`config.mk`:
```
export PLATFORM = asap7
export DESIGN_NAME = cpu_core_flat
export DESIGN_NICKNAME = d
export VERILOG_FILES = /design/src/rtl/cpu_core_if.sv /design/src/rtl/cpu_core.sv /design/src/flat_wrapper.sv
export SDC_FILE = /design/constraint.sdc
export NUM_CORES = 1
export LEC_CHECK = 0
export BUFFER_PORTS_ARGS = -buffer_cell BUFx3_ASAP7_75t_R
export CORE_MARGIN = 1
export CORE_UTILIZATION = 62
export CORNER = BC
export DETAILED_ROUTE_END_ITERATION = 16
export PLACE_DENSITY = 0.93
export SLEW_MARGIN = 10
export SYNTH_ARGS = -nofsm -noshare
export SYNTH_HDL_FRONTEND = slang
export SYNTH_SLANG_ARGS = --single-unit
export TNS_END_PERCENT = 100
```
`constraint.sdc`:
```
# times in ps, capacitances in fF
create_clock -name clk -period 725 [get_ports clk]
set_input_delay 181.25 -clock clk [delete_from_list [all_inputs] [get_ports clk]]
set_output_delay 181.25 -clock clk [all_outputs]
set_load 2 [all_outputs]
```
`src/rtl/cpu_core_if.sv`:
```
// Instruction-fetch bus between cpu_core (master) and its combinational ROM (slave).
// Zero latency: instr must follow pc within the same cycle. There is no backpressure.
interface cpu_core_if #(
    parameter int DATA_W = 8,
    parameter int PC_W   = 8
);
    logic [PC_W-1:0]   pc;
    logic [DATA_W+4:0] instr;

    modport master (output pc, input instr);
    modport slave  (input pc, output instr);
endinterface

```
`src/rtl/cpu_core.sv`:
```
// Single-issue accumulator CPU: one instruction per enabled edge; en=0 or halted freezes all state.
// Optional return stack with CALL/RET is built only when CPU_CALLRET_EN is defined.
module cpu_core #(
    parameter int DATA_W    = 8,
    parameter int PC_W      = 8,
    parameter int DMEM_AW   = 4,
    parameter int STK_DEPTH = 4
) (
    input  logic              clk,
    input  logic              rst_n,
    input  logic              en,
    cpu_core_if.master        romBus,
    output logic [DATA_W-1:0] reg_a,
    output logic [DATA_W-1:0] reg_b,
    output logic [3:0]        flags,
    output logic              halted,
    output logic              fault
);
    localparam int M = DATA_W - 1;

    localparam logic [4:0] OP_MOVAB = 5'h01, OP_MOVBA = 5'h02, OP_LDAI = 5'h03, OP_LDBI = 5'h04;
    localparam logic [4:0] OP_ADD   = 5'h05, OP_ADDI  = 5'h06, OP_SUB  = 5'h07, OP_SUBI = 5'h08;
    localparam logic [4:0] OP_AND   = 5'h09, OP_OR    = 5'h0A, OP_XOR  = 5'h0B, OP_NOT  = 5'h0C;
    localparam logic [4:0] OP_SHL   = 5'h0D, OP_SHR   = 5'h0E, OP_LD   = 5'h10, OP_ST   = 5'h11;
    localparam logic [4:0] OP_CMP   = 5'h12, OP_CMPI  = 5'h13, OP_JMP  = 5'h14, OP_JEQ  = 5'h15;
    localparam logic [4:0] OP_JNE   = 5'h16, OP_JCR   = 5'h17, OP_HLT  = 5'h1F;

    if (DATA_W < 4 || DATA_W > 32 || PC_W > DATA_W || DMEM_AW > DATA_W || STK_DEPTH < 1) begin : gBadParams
        $error("cpu_core: invalid parameter combination");
    end

    logic [PC_W-1:0]   pcQ, pcNext, pcInc;
    logic [DATA_W-1:0] regA, regB, aNext, bNext, lit, opnd, aluRes;
    logic [DATA_W:0]   addFull, subFull;
    logic [3:0]        flagsQ, flagsNext;
    logic [4:0]        op;
    logic              haltedQ, haltNext, exec, dmemWe, aluC, aluV, aluUpd;
    logic [DATA_W-1:0] dmem [2**DMEM_AW];

`ifdef CPU_CALLRET_EN
    localparam logic [4:0] OP_CALL = 5'h18, OP_RET = 5'h19;
    localparam int SP_W  = $clog2(STK_DEPTH + 1);
    localparam int IDX_W = (STK_DEPTH > 1) ? $clog2(STK_DEPTH) : 1;

    logic [SP_W-1:0] sp, spNext;
    logic [PC_W-1:0] stk [STK_DEPTH];
    logic            faultQ, faultNext, push;
`endif

    always_comb begin
        op        = romBus.instr[DATA_W+4:DATA_W];
        lit       = romBus.instr[DATA_W-1:0];
        exec      = en && !haltedQ;
        pcInc     = pcQ + PC_W'(1);
        opnd      = (op == OP_ADDI || op == OP_SUBI || op == OP_CMPI) ? lit : regB;
        addFull   = {1'b0, regA} + {1'b0, opnd};
        subFull   = {1'b0, regA} - {1'b0, opnd};
        aNext     = regA;
        bNext     = regB;
        pcNext    = pcInc;
        haltNext  = haltedQ;
        dmemWe    = 1'b0;
        aluRes    = '0;
        aluC      = 1'b0;
        aluV      = 1'b0;
        aluUpd    = 1'b0;
`ifdef CPU_CALLRET_EN
        spNext    = sp;
        faultNext = faultQ;
        push      = 1'b0;
`endif
        case (op)
            OP_MOVAB: aNext = regB;
            OP_MOVBA: bNext = regA;
            OP_LDAI:  aNext = lit;
            OP_LDBI:  bNext = lit;
            OP_ADD, OP_ADDI: begin
                aluRes = addFull[DATA_W-1:0];
                aluC   = addFull[DATA_W];
                aluV   = (regA[M] == opnd[M]) && (aluRes[M] != regA[M]);
                aluUpd = 1'b1;
                aNext  = aluRes;
            end
            // CMP shares the subtractor; only the writeback to A differs
            OP_SUB, OP_SUBI, OP_CMP, OP_CMPI: begin
                aluRes = subFull[DATA_W-1:0];
                aluC   = subFull[DATA_W];
                aluV   = (regA[M] != opnd[M]) && (aluRes[M] != regA[M]);
                aluUpd = 1'b1;
                if (op == OP_SUB || op == OP_SUBI) aNext = aluRes;
            end
            OP_AND: begin aluRes = regA & regB; aluUpd = 1'b1; aNext = aluRes; end
            OP_OR:  begin aluRes = regA | regB; aluUpd = 1'b1; aNext = aluRes; end
            OP_XOR: begin aluRes = regA ^ regB; aluUpd = 1'b1; aNext = aluRes; end
            OP_NOT: begin aluRes = ~regA;       aluUpd = 1'b1; aNext = aluRes; end
            OP_SHL: begin
                aluRes = {regA[DATA_W-2:0], 1'b0};
                aluC   = regA[M];
                aluUpd = 1'b1;
                aNext  = aluRes;
            end
            OP_SHR: begin
                aluRes = {1'b0, regA[DATA_W-1:1]};
                aluC   = regA[0];
                aluUpd = 1'b1;
                aNext  = aluRes;
            end
            OP_LD:  aNext  = dmem[lit[DMEM_AW-1:0]];
            OP_ST:  dmemWe = 1'b1;
            OP_JMP: pcNext = lit[PC_W-1:0];
            OP_JEQ: if (flagsQ[3])  pcNext = lit[PC_W-1:0];
            OP_JNE: if (!flagsQ[3]) pcNext = lit[PC_W-1:0];
            OP_JCR: if (flagsQ[1])  pcNext = lit[PC_W-1:0];
`ifdef CPU_CALLRET_EN
            // Stack errors stop the core in place without touching the stack
            OP_CALL: begin
                if (sp == SP_W'(STK_DEPTH)) begin
                    faultNext = 1'b1;
                    haltNext  = 1'b1;
                    pcNext    = pcQ;
                end else begin
                    push   = 1'b1;
                    spNext = sp + SP_W'(1);
                    pcNext = lit[PC_W-1:0];
                end
            end
            OP_RET: begin
                if (sp == '0) begin
                    faultNext = 1'b1;
                    haltNext  = 1'b1;
                    pcNext    = pcQ;
                end else begin
                    spNext = sp - SP_W'(1);
                    pcNext = stk[IDX_W'(sp - SP_W'(1))];
                end
            end
`endif
            OP_HLT: begin
                haltNext = 1'b1;
                pcNext   = pcQ;
            end
            default: ;
        endcase
        flagsNext = aluUpd ? {aluRes == '0, aluRes[M], aluC, aluV} : flagsQ;
    end

    always_ff @(posedge clk) begin
        if (!rst_n) begin
            pcQ     <= '0;
            regA    <= '0;
            regB    <= '0;
            flagsQ  <= '0;
            haltedQ <= 1'b0;
`ifdef CPU_CALLRET_EN
            sp      <= '0;
            faultQ  <= 1'b0;
`endif
        end else if (exec) begin
            pcQ     <= pcNext;
            regA    <= aNext;
            regB    <= bNext;
            flagsQ  <= flagsNext;
            haltedQ <= haltNext;
`ifdef CPU_CALLRET_EN
            sp      <= spNext;
            faultQ  <= faultNext;
`endif
        end
    end

    // Storage arrays are deliberately not reset
    always_ff @(posedge clk) begin
        if (rst_n && exec && dmemWe) dmem[lit[DMEM_AW-1:0]] <= regA;
    end

`ifdef CPU_CALLRET_EN
    always_ff @(posedge clk) begin
        if (rst_n && exec && push) stk[IDX_W'(sp)] <= pcInc;
    end
    assign fault = faultQ;
`else
    assign fault = 1'b0;
`endif

    assign romBus.pc = pcQ;
    assign reg_a     = regA;
    assign reg_b     = regB;
    assign flags     = flagsQ;
    assign halted    = haltedQ;
endmodule

```
`src/flat_wrapper.sv`:
```
// flat-port wrapper written by rule: the top's interface ports become plain ports
module cpu_core_flat 
#(
    parameter int DATA_W    = 8,
    parameter int PC_W      = 8,
    parameter int DMEM_AW   = 4,
    parameter int STK_DEPTH = 4
)
  (clk, rst_n, en, reg_a, reg_b, flags, halted, fault, romBus_pc, romBus_instr);
  cpu_core_if #(.DATA_W(DATA_W), .PC_W(PC_W)) romBus_i ();
  input  logic clk;
  input  logic rst_n;
  input  logic en;
  output logic [DATA_W-1:0] reg_a;
  output logic [DATA_W-1:0] reg_b;
  output logic [3:0] flags;
  output logic halted;
  output logic fault;
  output wire logic [$bits(romBus_i.pc)-1:0] romBus_pc;
  input wire logic [$bits(romBus_i.instr)-1:0] romBus_instr;
  assign romBus_pc = romBus_i.pc;
  assign romBus_i.instr = romBus_instr;
  cpu_core #(.DATA_W(DATA_W), .PC_W(PC_W), .DMEM_AW(DMEM_AW), .STK_DEPTH(STK_DEPTH)) u_core (.clk(clk), .rst_n(rst_n), .en(en), .romBus(romBus_i), .reg_a(reg_a), .reg_b(reg_b), .flags(flags), .halted(halted), .fault(fault));
endmodule
```
==> metrics.yaml, run 1 <==
grt_max_degree: 120
power_density_nw_per_um2: 5510
holdPathEnd: "u_core.dmem[14][3]"
drive_gt1_share_pct: 34.2
io_buffers: 44
internal_power_uw: 578
maxCapViolCount: 0
dpl-instance-area_um2: 144
max_freq_mhz: 1640
wire_per_inst_um: 2.50
cts_buffer_depth: 2
drt-vias-per-instance: 8.60
synth-seq-cells: 157
power_frac_clock_pct: 40.0
period_needed_ps: 610
yosysWarningCount: 1
n_antenna_cell: 0
syn_avg_cell_area_um2: 0.117
drt_iter0_markers: 410
drv_slew: 53
cts-hold-fix-buffers: 0
die_area_um2: 298
rows: 56
tightest_slew_ps: 355
final_hold_viol_count: 0
required_ps: 774
first_pass_iters: 4
vias: 11400
multi_input_area_um2: 84.6
synth_nets: 1248
boundaryPins: 46
switching_share_pct: 30.3
worstHoldStart: "u_core.dmem[14][3]"
cts_buffers: 17
grt_pass1_vias: 9649
setup_viol: 0
synth_fa_ha_area_share_pct: 0.970
die_w_um: 17.3
leakagePower_uw: 0.109
synthCells: 1229
reg2reg_depth: 19
synthTopCellsByArea: "DFFHQNx1 32%, NAND2x1 11%, OA21x2 10%, OA211x2 7.7%, AO21x1 7.1%"
route.detailed.drc: 0
hold_class: "flip-flop to flip-flop"
grt_pass1_wl_mm: 5.03
grt_usage_pct: 13.1
reg2reg_to: "u_core.reg_a[6]"
drt-total-wl_mm: 3.31
min_period_over_period_pct: 84.1
crit_type: "input pin to flip-flop"
start_util_pct: 62.9
power_frac_seq_pct: 42.9
yosysTopAreaCellShare_pct: 31.7
worstSetupEndpointType: "flip-flop"
vdd_drop_max_v: 0.00218
grt_overflow: 0
postCtsSetupRepairBufs: 0
cts_tree: "done"
holdWs_ps: 46.5
status: "finished, violations left"
post_cts_resize_count: 0
worstSetupStartpoint: "romBus_instr[11]"
fin_tns_setup_ps: 0
syn_to_final_growth_pct: 4.37
synth_compound_area_share_pct: 34.3
rsz0062_at_grt: "false"
synth_comb_area_leader: "compound AO/OA/AOI/OAI gates"
fillers: 1064
synth_seq_area_share_pct: 31.7
design_area_um2: 151
cp.arrival_ps: 659
power_uw: 830
violations: "slew limit"
postLayoutCoreUtil_pct: 65.6
synth_top_area_cell: "DFFHQNx1"
root_buffer: "BUFx4"
hold_path_depth: 2
synth_simple_gate_area_share_pct: 22.3
yosysUniqueCellTypes: 47
finClkSkew_ps: 12.0
regToRegStartpoint: "u_core.reg_a[0]"
cts.clk_slew.worst_paths_ps: 17
cts.sinks: 157
synthXorXnorAreaFrac_pct: 1.00
synthArstFlopShare_pct: 0
gp_congestion: 0.658
cp_max_fo: 16
final_nets: 1215
fp.coreArea_um2: 229
synth_flop_cell: "DFFHQNx1"
dp_hpwl_mm: 2.18
synth_area_um2: 144
h-tree-depth: 4
r2r_slack_ps: 218
max_slew_margin_pct: -10.8
switchingPower_uw: 252
p_comb_share_pct: 17.1
seqCellArea_um2: 45.8
fp.dieH_um: 17.3
ant_nets: 0
cp-start-kind: "input pin"
clock_latency_ps: 70
[through the flow]
step | setup slack, ps | instances
global route | 107 | 1321
floorplan | 104 | 1229
finish | 115 | 1321
global placement | 64.5 | 1289
CTS | 125 | 1321
detailed placement | 57.7 | 1289
[cell families (layout without fill, tap and decap cells)]
family / count (synthesis) / after routing
buf+inv: 242 / 222
other cells: 1 / 1
simple gates: 358 / 358
compound gates: 453 / 453
xor+xnor: 9 / 9
fa+ha+maj: 9 / 9
flops: 157 / 157
[worst max-delay path: stages]
cell and delay, ps:
BUFx3 21, INVx2 20, OR3x2 33, AO21x1 37, AO21x2 31, NAND2x1 15
FAx1 23, INVx1 22, MAJx2 24, MAJx2 20, MAJx2 19, MAJx2 20
FAx1 52, INVx1 10, OA222x2 22, AND3x1 12, OA211x2 26, AND3x1 15
AO32x1 21, NAND2x1 7, OA211x2 21
[worst max-delay path by stage]
| stage | end | slack (ps) | depth (start not counted) |
|---|---|---|---|
| after detailed placement | u_core.reg_a[6] | 58 | 21 |
| after global routing | u_core.reg_a[6] | 107 | 21 |
| after CTS | u_core.reg_a[6] | 125 | 21 |
| final | u_core.reg_a[6] | 115 | 21 |
| after global placement | u_core.reg_a[6] | 64 | 21 |
| after floorplan | u_core.reg_a[6] | 104 | 22 |
[registers in the layout (all words and copies together), names as in the netlist]
signal and count:
u_core.dmem 128, u_core.reg_a 8, u_core.reg_b 8, u_core.romBus.pc 8, u_core.flags 4, u_core.halted 1
[cell type report]
cell class / instances / area share, %
multi-input cells: 829 / 56.2
flip-flops and latches: 157 / 30.4
inverters: 141 / 4.14
repair buffers: 49 / 2.89
clock buffers: 19 / 2.58
well taps: 112 / 2.17
clock inverters: 13 / 1.61
tie cells: 1 / 0.0291
[per-layer routing]
metal  track usage (%)  vias up  wire [µm]
M4                3.62      129        532
M6                   0        2          2
M2                31.2     6023       1100
M5                3.61        6        115
M1                   -     4171          -
M7               0.208        -          5
M3                25.5     1027       1550
[power by group through the flow]
stage	Combinational, µW	Clock (µW)	Sequential, µW
after floorplan	127	0	360
after global routing	145	341	357
final	142	331	356
after detailed placement	138	0	367
after CTS	139	330	357
after global placement	137	0	367
[synth_stat cells (14+ instances only)]
cell type,count
NAND2x1,180
DFFHQNx1,157
OA21x2,147
INVx1,139
AO21x1,117
BUFx2,96
OA211x2,95
OR3x1,42
AND2x2,31
AND3x1,30
NOR2x1,28
OR2x2,18
OAI21x1,16
AO22x1,14
[cells in the final DEF (no fill, tap or decap), types with 6 or more instances in the layout]
master    count
OR3x1        42
AO21x1      117
DFFHQNx1    157
AND3x1       30
AND5x1        6
NOR2x1       28
OA21x2      147
AOI21x1      12
AO22x1       14
AND2x2       31
XNOR2x2       8
BUFx3        48
AND4x1       12
MAJx2         6
OA22x2        6
BUFx10       16
AOI22x1       6
AO221x1       9
OA211x2      95
INVx1       139
OR2x2        18
AO32x1        8
NAND2x1     180
OAI21x1      16
No activity file was read; power rests on OpenSTA's default activity.
==> run 2: changes to the inputs <==
clock period = 630 ps   (was 725 ps; I/O delays follow)
==> run 2 against run 1 <==
- the run still ends with slew limit unresolved
- via count is 0.53% higher
- setup slack worse by 52 ps
- first-iteration DRC count is 10% lower
- worst hold slack worse by 0.13 ps
- non-clock buffer count is 14 higher
- largest power group unchanged
- highest routed layer is now M5
==> metrics.yaml, run 2 (synthesis gave the netlist of run 1 again) <==
fin_tns_setup_ps: 0  # unchanged
fp.coreArea_um2: 229  # unchanged
drv_slew: 60  # +13%
drive_gt1_share_pct: 34.9  # +0.75 points
die_area_um2: 298  # unchanged
final_nets: 1229  # +1.2%
tightest_slew_ps: 394  # +39.3 ps
post-place-cells: 1303  # +1.1%
cp_max_fo: 13  # -3
hold_class: "flip-flop to flip-flop"
power_uw: 961  # +16%
cts.sinks: 157  # unchanged
status: "finished, violations left"
min_period_over_period_pct: 89.9
maxCapViolCount: 0  # unchanged
vias: 11400  # +0.53%
crit_slowest_cell: "FAx1"
power_density_nw_per_um2: 6310  # +15%
drt-vias-per-instance: 8.55  # -0.53%
postLayoutCoreUtil_pct: 66.3  # +0.72 points
fp.dieH_um: 17.3  # unchanged
finClkSkew_ps: 5.75  # -6.24 ps
wire_per_inst_um: 2.53  # +1.2%
required_ps: 686  # -88 ps
cp.arrival_ps: 622  # -37 ps
start_util_pct: 62.9  # unchanged
worstSetupEndpointType: "flip-flop"
violations: "slew limit"
grt_max_degree: 133  # +11%
largest_register_ffs: 128  # unchanged
max_freq_mhz: 1770
cp-start-kind: "input pin"
leakagePower_uw: 0.110  # +1.3%
cp_slowest_stage_delay_ps: 57  # +5 ps
final_hold_viol_count: 0  # unchanged
max_slew_margin_pct: -23.1  # -12 points
drt-total-wl_mm: 3.38  # +2.2%
crit_top_cell: "MAJx2"
most-common-layout-cells: "180 x NAND2x1, 157 x DFFHQNx1, 147 x OA21x2"
cts_buffer_depth: 2  # unchanged
path_cells: "BUFx3 -> OR2x2 -> OR3x2 -> AO32x1 -> NOR3x2 -> INVx4 -> FAx1 -> INVx1 -> MAJx2 -> MAJx2 -> MAJx2 -> MAJx2 -> FAx1 -> INVx1 -> OA222x2 -> AND3x1 -> OA211x2 -> AND3x1 -> AO32x1 -> NAND2x1 -> OA211x2"
boundaryPins: 46  # unchanged
postCtsSetupRepairBufs: 0  # unchanged
setup_viol: 0  # unchanged
grt_overflow: 0  # unchanged
layoutNonFillerInstCount: 1335  # +1.1%
post_cts_resize_count: 0  # unchanged
grt_pass1_wl_mm: 5.13  # +2.0%
root_buffer: "BUFx4"
crit_type: "input pin to flip-flop"
rsz0062_at_grt: "false"
crit_buf_inv: 4  # unchanged
rows: 56  # unchanged
syn_to_final_growth_pct: 5.52
critical-path-top-delay-family: "adder cells"
cts-hold-fix-buffers: 0  # unchanged
final_common_cell: "NAND2x1"
clock_latency_ps: 65  # -5 ps
dp_hpwl_mm: 2.26  # +4.0%
io_buffers: 44  # unchanged
n_antenna_cell: 0  # unchanged
h-tree-depth: 4  # unchanged
layout_setup_ws_ps: 63.6  # -51.5 ps
ant_nets: 0  # unchanged
preCtsSetupSlack_ps: 3.69  # -54.0 ps
gp_congestion: 0.649  # -1.5%
period_needed_ps: 566
cts_buffers: 17  # unchanged
vdd_drop_max_v: 0.00294  # +35%
first_pass_iters: 7  # +3
cts_tree: "done"
grt_pass1_vias: 9821  # +1.8%
grt_usage_pct: 13.4  # +0.28 points
cts.clk_slew.worst_paths_ps: 16  # about the same
drt_iter0_markers: 367  # -10%
die_w_um: 17.3  # unchanged
route.detailed.drc: 0  # unchanged
-- run 2: cell count changes in the layout (fill, tap and decap cells not counted) --
cell / previous run / this run
BUFx3: 48 / 61
CKINVDCx5p33: 1 / 5
INVx5: 3 / 1
CKINVDCx8: 1 / 0
CKINVDCx6p67: 1 / 0
CKINVDCx10: 1 / 0
INVx8: 4 / 3
BUFx12: 0 / 2
BUFx6f: 1 / 2
-- run 2: path summary, 6_finish.rpt --
path,from,to,slack [ps],depth (start not counted)
max,romBus_instr[8],u_core.reg_a[6],64,21
min,u_core.dmem[14][3],u_core.dmem[14][3],46,2
max reg2reg,u_core.reg_b[1],u_core.reg_a[6],139,20
min reg2reg,u_core.dmem[14][3],u_core.dmem[14][3],46,2
-- run 2: per-layer routing --
| metal | routed length [µm] | vias to the layer above | global-route usage [%] |
|---|---|---|---|
| M1 | - | 4199 | - |
| M2 | 1120 | 6031 | 31.5 |
| M3 | 1650 | 1080 | 27.3 |
| M4 | 509 | 108 | 3.24 |
| M5 | 97 | 0 | 3.06 |
| M6 | 0 | 0 | 0 |
| M7 | 0 | - | 0 |
-- run 2: worst min-delay path: stages (launching register included) --
cell	delay, ps
DFFHQNx1	40
NAND2x1	7
OA21x2	12
-- run 2: where the power goes --
part | switching (µW) | total (µW) | internal [µW]
Sequential | 16.2 | 411 | 394
Clock | 174 | 384 | 210
Combinational | 87.3 | 166 | 78.3
-- run 2: per-stage QoR --
step / cell area, µm² / hold WS (ps)
after floorplan: 144 / 44.0
after global placement: 146 / 45.4
after detailed placement: 146 / 45.8
after CTS: 152 / 46.3
after global routing: 152 / 47.5
final: 152 / 46.3
-- run 2: cell type report --
class,instances,area (µm²)
Multi-Input combinational cell,829,84.6
Clock inverter,11,2.33
Fill cell,1069,77.2
Sequential cell,157,45.8
Timing Repair Buffer,63,5.63
Inverter,141,6.23
Tap cell,112,3.27
Tie cell,1,0.0437
Clock buffer,21,4.34
==> run 3: changes to the inputs <==
BUFFER_PORTS_ARGS = not set   (was -buffer_cell BUFx3_ASAP7_75t_R)
CORE_UTILIZATION = 64   (was 62)
DONT_BUFFER_PORTS = 1   (was not set)
==> run 3 against run 2 <==
- the run now ends clean
- via count shrank 2.3%
- highest routed layer is now M6
- clock-buffer cell count grew 1
- cell area shrank 3.2%
- first-iteration DRC count grew 13%
- global-route usage grew 0.45 points
- die area shrank 2.8%
- critical endpoint unchanged
- sequential cell count is the same
- largest cell class unchanged
- clock power grew 6.0%
- utilization is essentially flat
- clock skew shrank 0.88 ps
==> metrics.yaml, run 3 (synthesis gave the netlist of run 1 again) <==
cp_slowest_stage_delay_ps: 59  # +2 ps
grt_pass1_wl_mm: 5.04  # -1.8%
setup_viol: 0  # unchanged
hold_class: "flip-flop to flip-flop"
cp.arrival_ps: 608  # -14 ps
gp_congestion: 0.671  # +3.5%
fillers: 1061  # -0.75%
final_hold_viol_count: 0  # unchanged
drive_gt1_share_pct: 31.7  # -3.2 points
clock_latency_ps: 64  # about the same
grt_overflow: 0  # unchanged
tightest_slew_ps: 197  # -197 ps
most-common-layout-cells: "180 x NAND2x1, 157 x DFFHQNx1, 147 x OA21x2"
final_nets: 1172  # -4.6%
fp.dieH_um: 17.0  # -1.4%
die_w_um: 17.0  # -1.4%
crit_slowest_cell: "FAx1"
io_buffers: 0  # -100%
vdd_drop_max_v: 0.00355  # +21%
path_cells: "OR2x2 -> OR3x2 -> AO32x1 -> NOR3x2 -> INVx4 -> FAx1 -> INVx1 -> MAJx2 -> MAJx2 -> MAJx2 -> MAJx2 -> FAx1 -> INVx1 -> OA222x2 -> AND3x1 -> OA211x2 -> AND3x1 -> AO32x1 -> NAND2x1 -> OA211x2"
cts_tree: "done"
grt_usage_pct: 13.8  # +0.45 points
fp.coreArea_um2: 222  # -3.2%
cts_buffers: 17  # unchanged
cp_max_fo: 16  # +3
fin_tns_setup_ps: 0  # unchanged
rows: 55  # -1.8%
wire_per_inst_um: 2.62  # +3.4%
drt_iter0_markers: 416  # +13%
grt_pass1_vias: 9534  # -2.9%
postCtsSetupRepairBufs: 0  # unchanged
drt-total-wl_mm: 3.34  # -1.1%
min_period_over_period_pct: 87.6  # -2.3 points
maxCapViolCount: 0  # unchanged
cp-start-kind: "input pin"
status: "complete, no violations"
h-tree-depth: 4  # unchanged
rsz0062_at_grt: "false"
n_antenna_cell: 0  # unchanged
leakagePower_uw: 0.106  # -4.0%
cts_buffer_depth: 2  # unchanged
drt-vias-per-instance: 8.74  # +2.2%
root_buffer: "BUFx4"
largest_register_ffs: 128  # unchanged
vias: 11200  # -2.3%
final_common_cell: "NAND2x1"
grt_max_degree: 135  # +1.5%
postLayoutCoreUtil_pct: 66.4  # about the same
required_ps: 687  # about the same
ant_nets: 0  # unchanged
post_cts_resize_count: 0  # unchanged
period_needed_ps: 552  # -14.7 ps
max_slew_margin_pct: 38.4  # +61 points
boundaryPins: 46  # unchanged
finClkSkew_ps: 4.87  # -0.877 ps
crit_type: "input pin to flip-flop"
worstSetupEndpointType: "flip-flop"
cts.clk_slew.worst_paths_ps: 14  # -2 ps
dp_hpwl_mm: 2.18  # -3.8%
max_freq_mhz: 1810  # +2.7%
syn_to_final_growth_pct: 2.18
crit_top_cell: "MAJx2"
die_area_um2: 289  # -2.8%
power_density_nw_per_um2: 6500  # +2.9%
route.detailed.drc: 0  # unchanged
cts-hold-fix-buffers: 0  # unchanged
start_util_pct: 64.9  # +2.1 points
cts.sinks: 157  # unchanged
first_pass_iters: 6  # -1
drv_slew: 0  # -100%
## run 3: cell count changes in the layout (fill, tap and decap cells not counted)
cell / change
BUFx24: +1
BUFx6f: -2
CKINVDCx8: +1
BUFx3: -55
INVx8: -1
CKINVDCx5p33: -3
CKINVDCx6p67: +2
## run 3: worst max-delay path, delay by kind of cell
kind | cells | cell delay [ps]
AOI/OAI and AO/OA | 5 | 120
adders and majority gates | 6 | 174
buffers and inverters | 3 | 39
and+or+nand+nor | 6 | 111
## run 3: final timing paths
kind	slack, ps	end	from	cells past startpoint
worst max-delay path	78	u_core.reg_a[6]	romBus_instr[9]	20
worst min-delay path	46	u_core.dmem[14][3]	u_core.dmem[14][3]	2
worst max register to register	126	u_core.reg_a[6]	u_core.reg_b[1]	20
worst min register to register	46	u_core.dmem[14][3]	u_core.dmem[14][3]	2
## run 3: stage by stage
step | cell area, µm² | setup WS (ps) | std cells | hold slack (ps) | power, µW
after floorplan | 144 | 32.4 | 1229 | 44.0 | 561
after global placement | 140 | 23.5 | 1244 | 45.5 | 558
final | 147 | 78.3 | 1276 | 46.1 | 957
after detailed placement | 140 | 19.2 | 1244 | 45.8 | 559
after global routing | 147 | 71.0 | 1276 | 47.5 | 972
after CTS | 147 | 85.4 | 1276 | 46.3 | 954
## run 3: where the power goes
part | leakage [µW] | switching, µW | internal [µW]
sequential | 0.0241 | 16.0 | 394
clock | 0.00567 | 176 | 231
combinational | 0.0759 | 72.0 | 67.9
## run 3: cell type report
cell class                 count  area (µm²)  area share (%)
tie                            1      0.0437          0.0297
inverter                     141        6.23            4.22
clock buffer                  22        4.78            3.24
clock inverter                10        2.25            1.52
tap                          110        3.21            2.18
sequential                   157        45.8            31.1
timing repair buffer           6       0.525           0.356
multi-input combinational    829        84.6            57.4
## run 3: layer usage
| layer | global-route usage, % | share of wire, % | vias up | wire [µm] |
|---|---|---|---|---|
| M4 | 4.83 | 16 | 137 | 550 |
| M3 | 27.7 | 48 | 1035 | 1610 |
| M2 | 31.7 | 32 | 5891 | 1060 |
| M1 | - | - | 4085 | - |
| M5 | 3.23 | 3.6 | 4 | 119 |
| M6 | 0 | 0.090 | 0 | 3 |
| M7 | 0 | 0 | - | 0 |
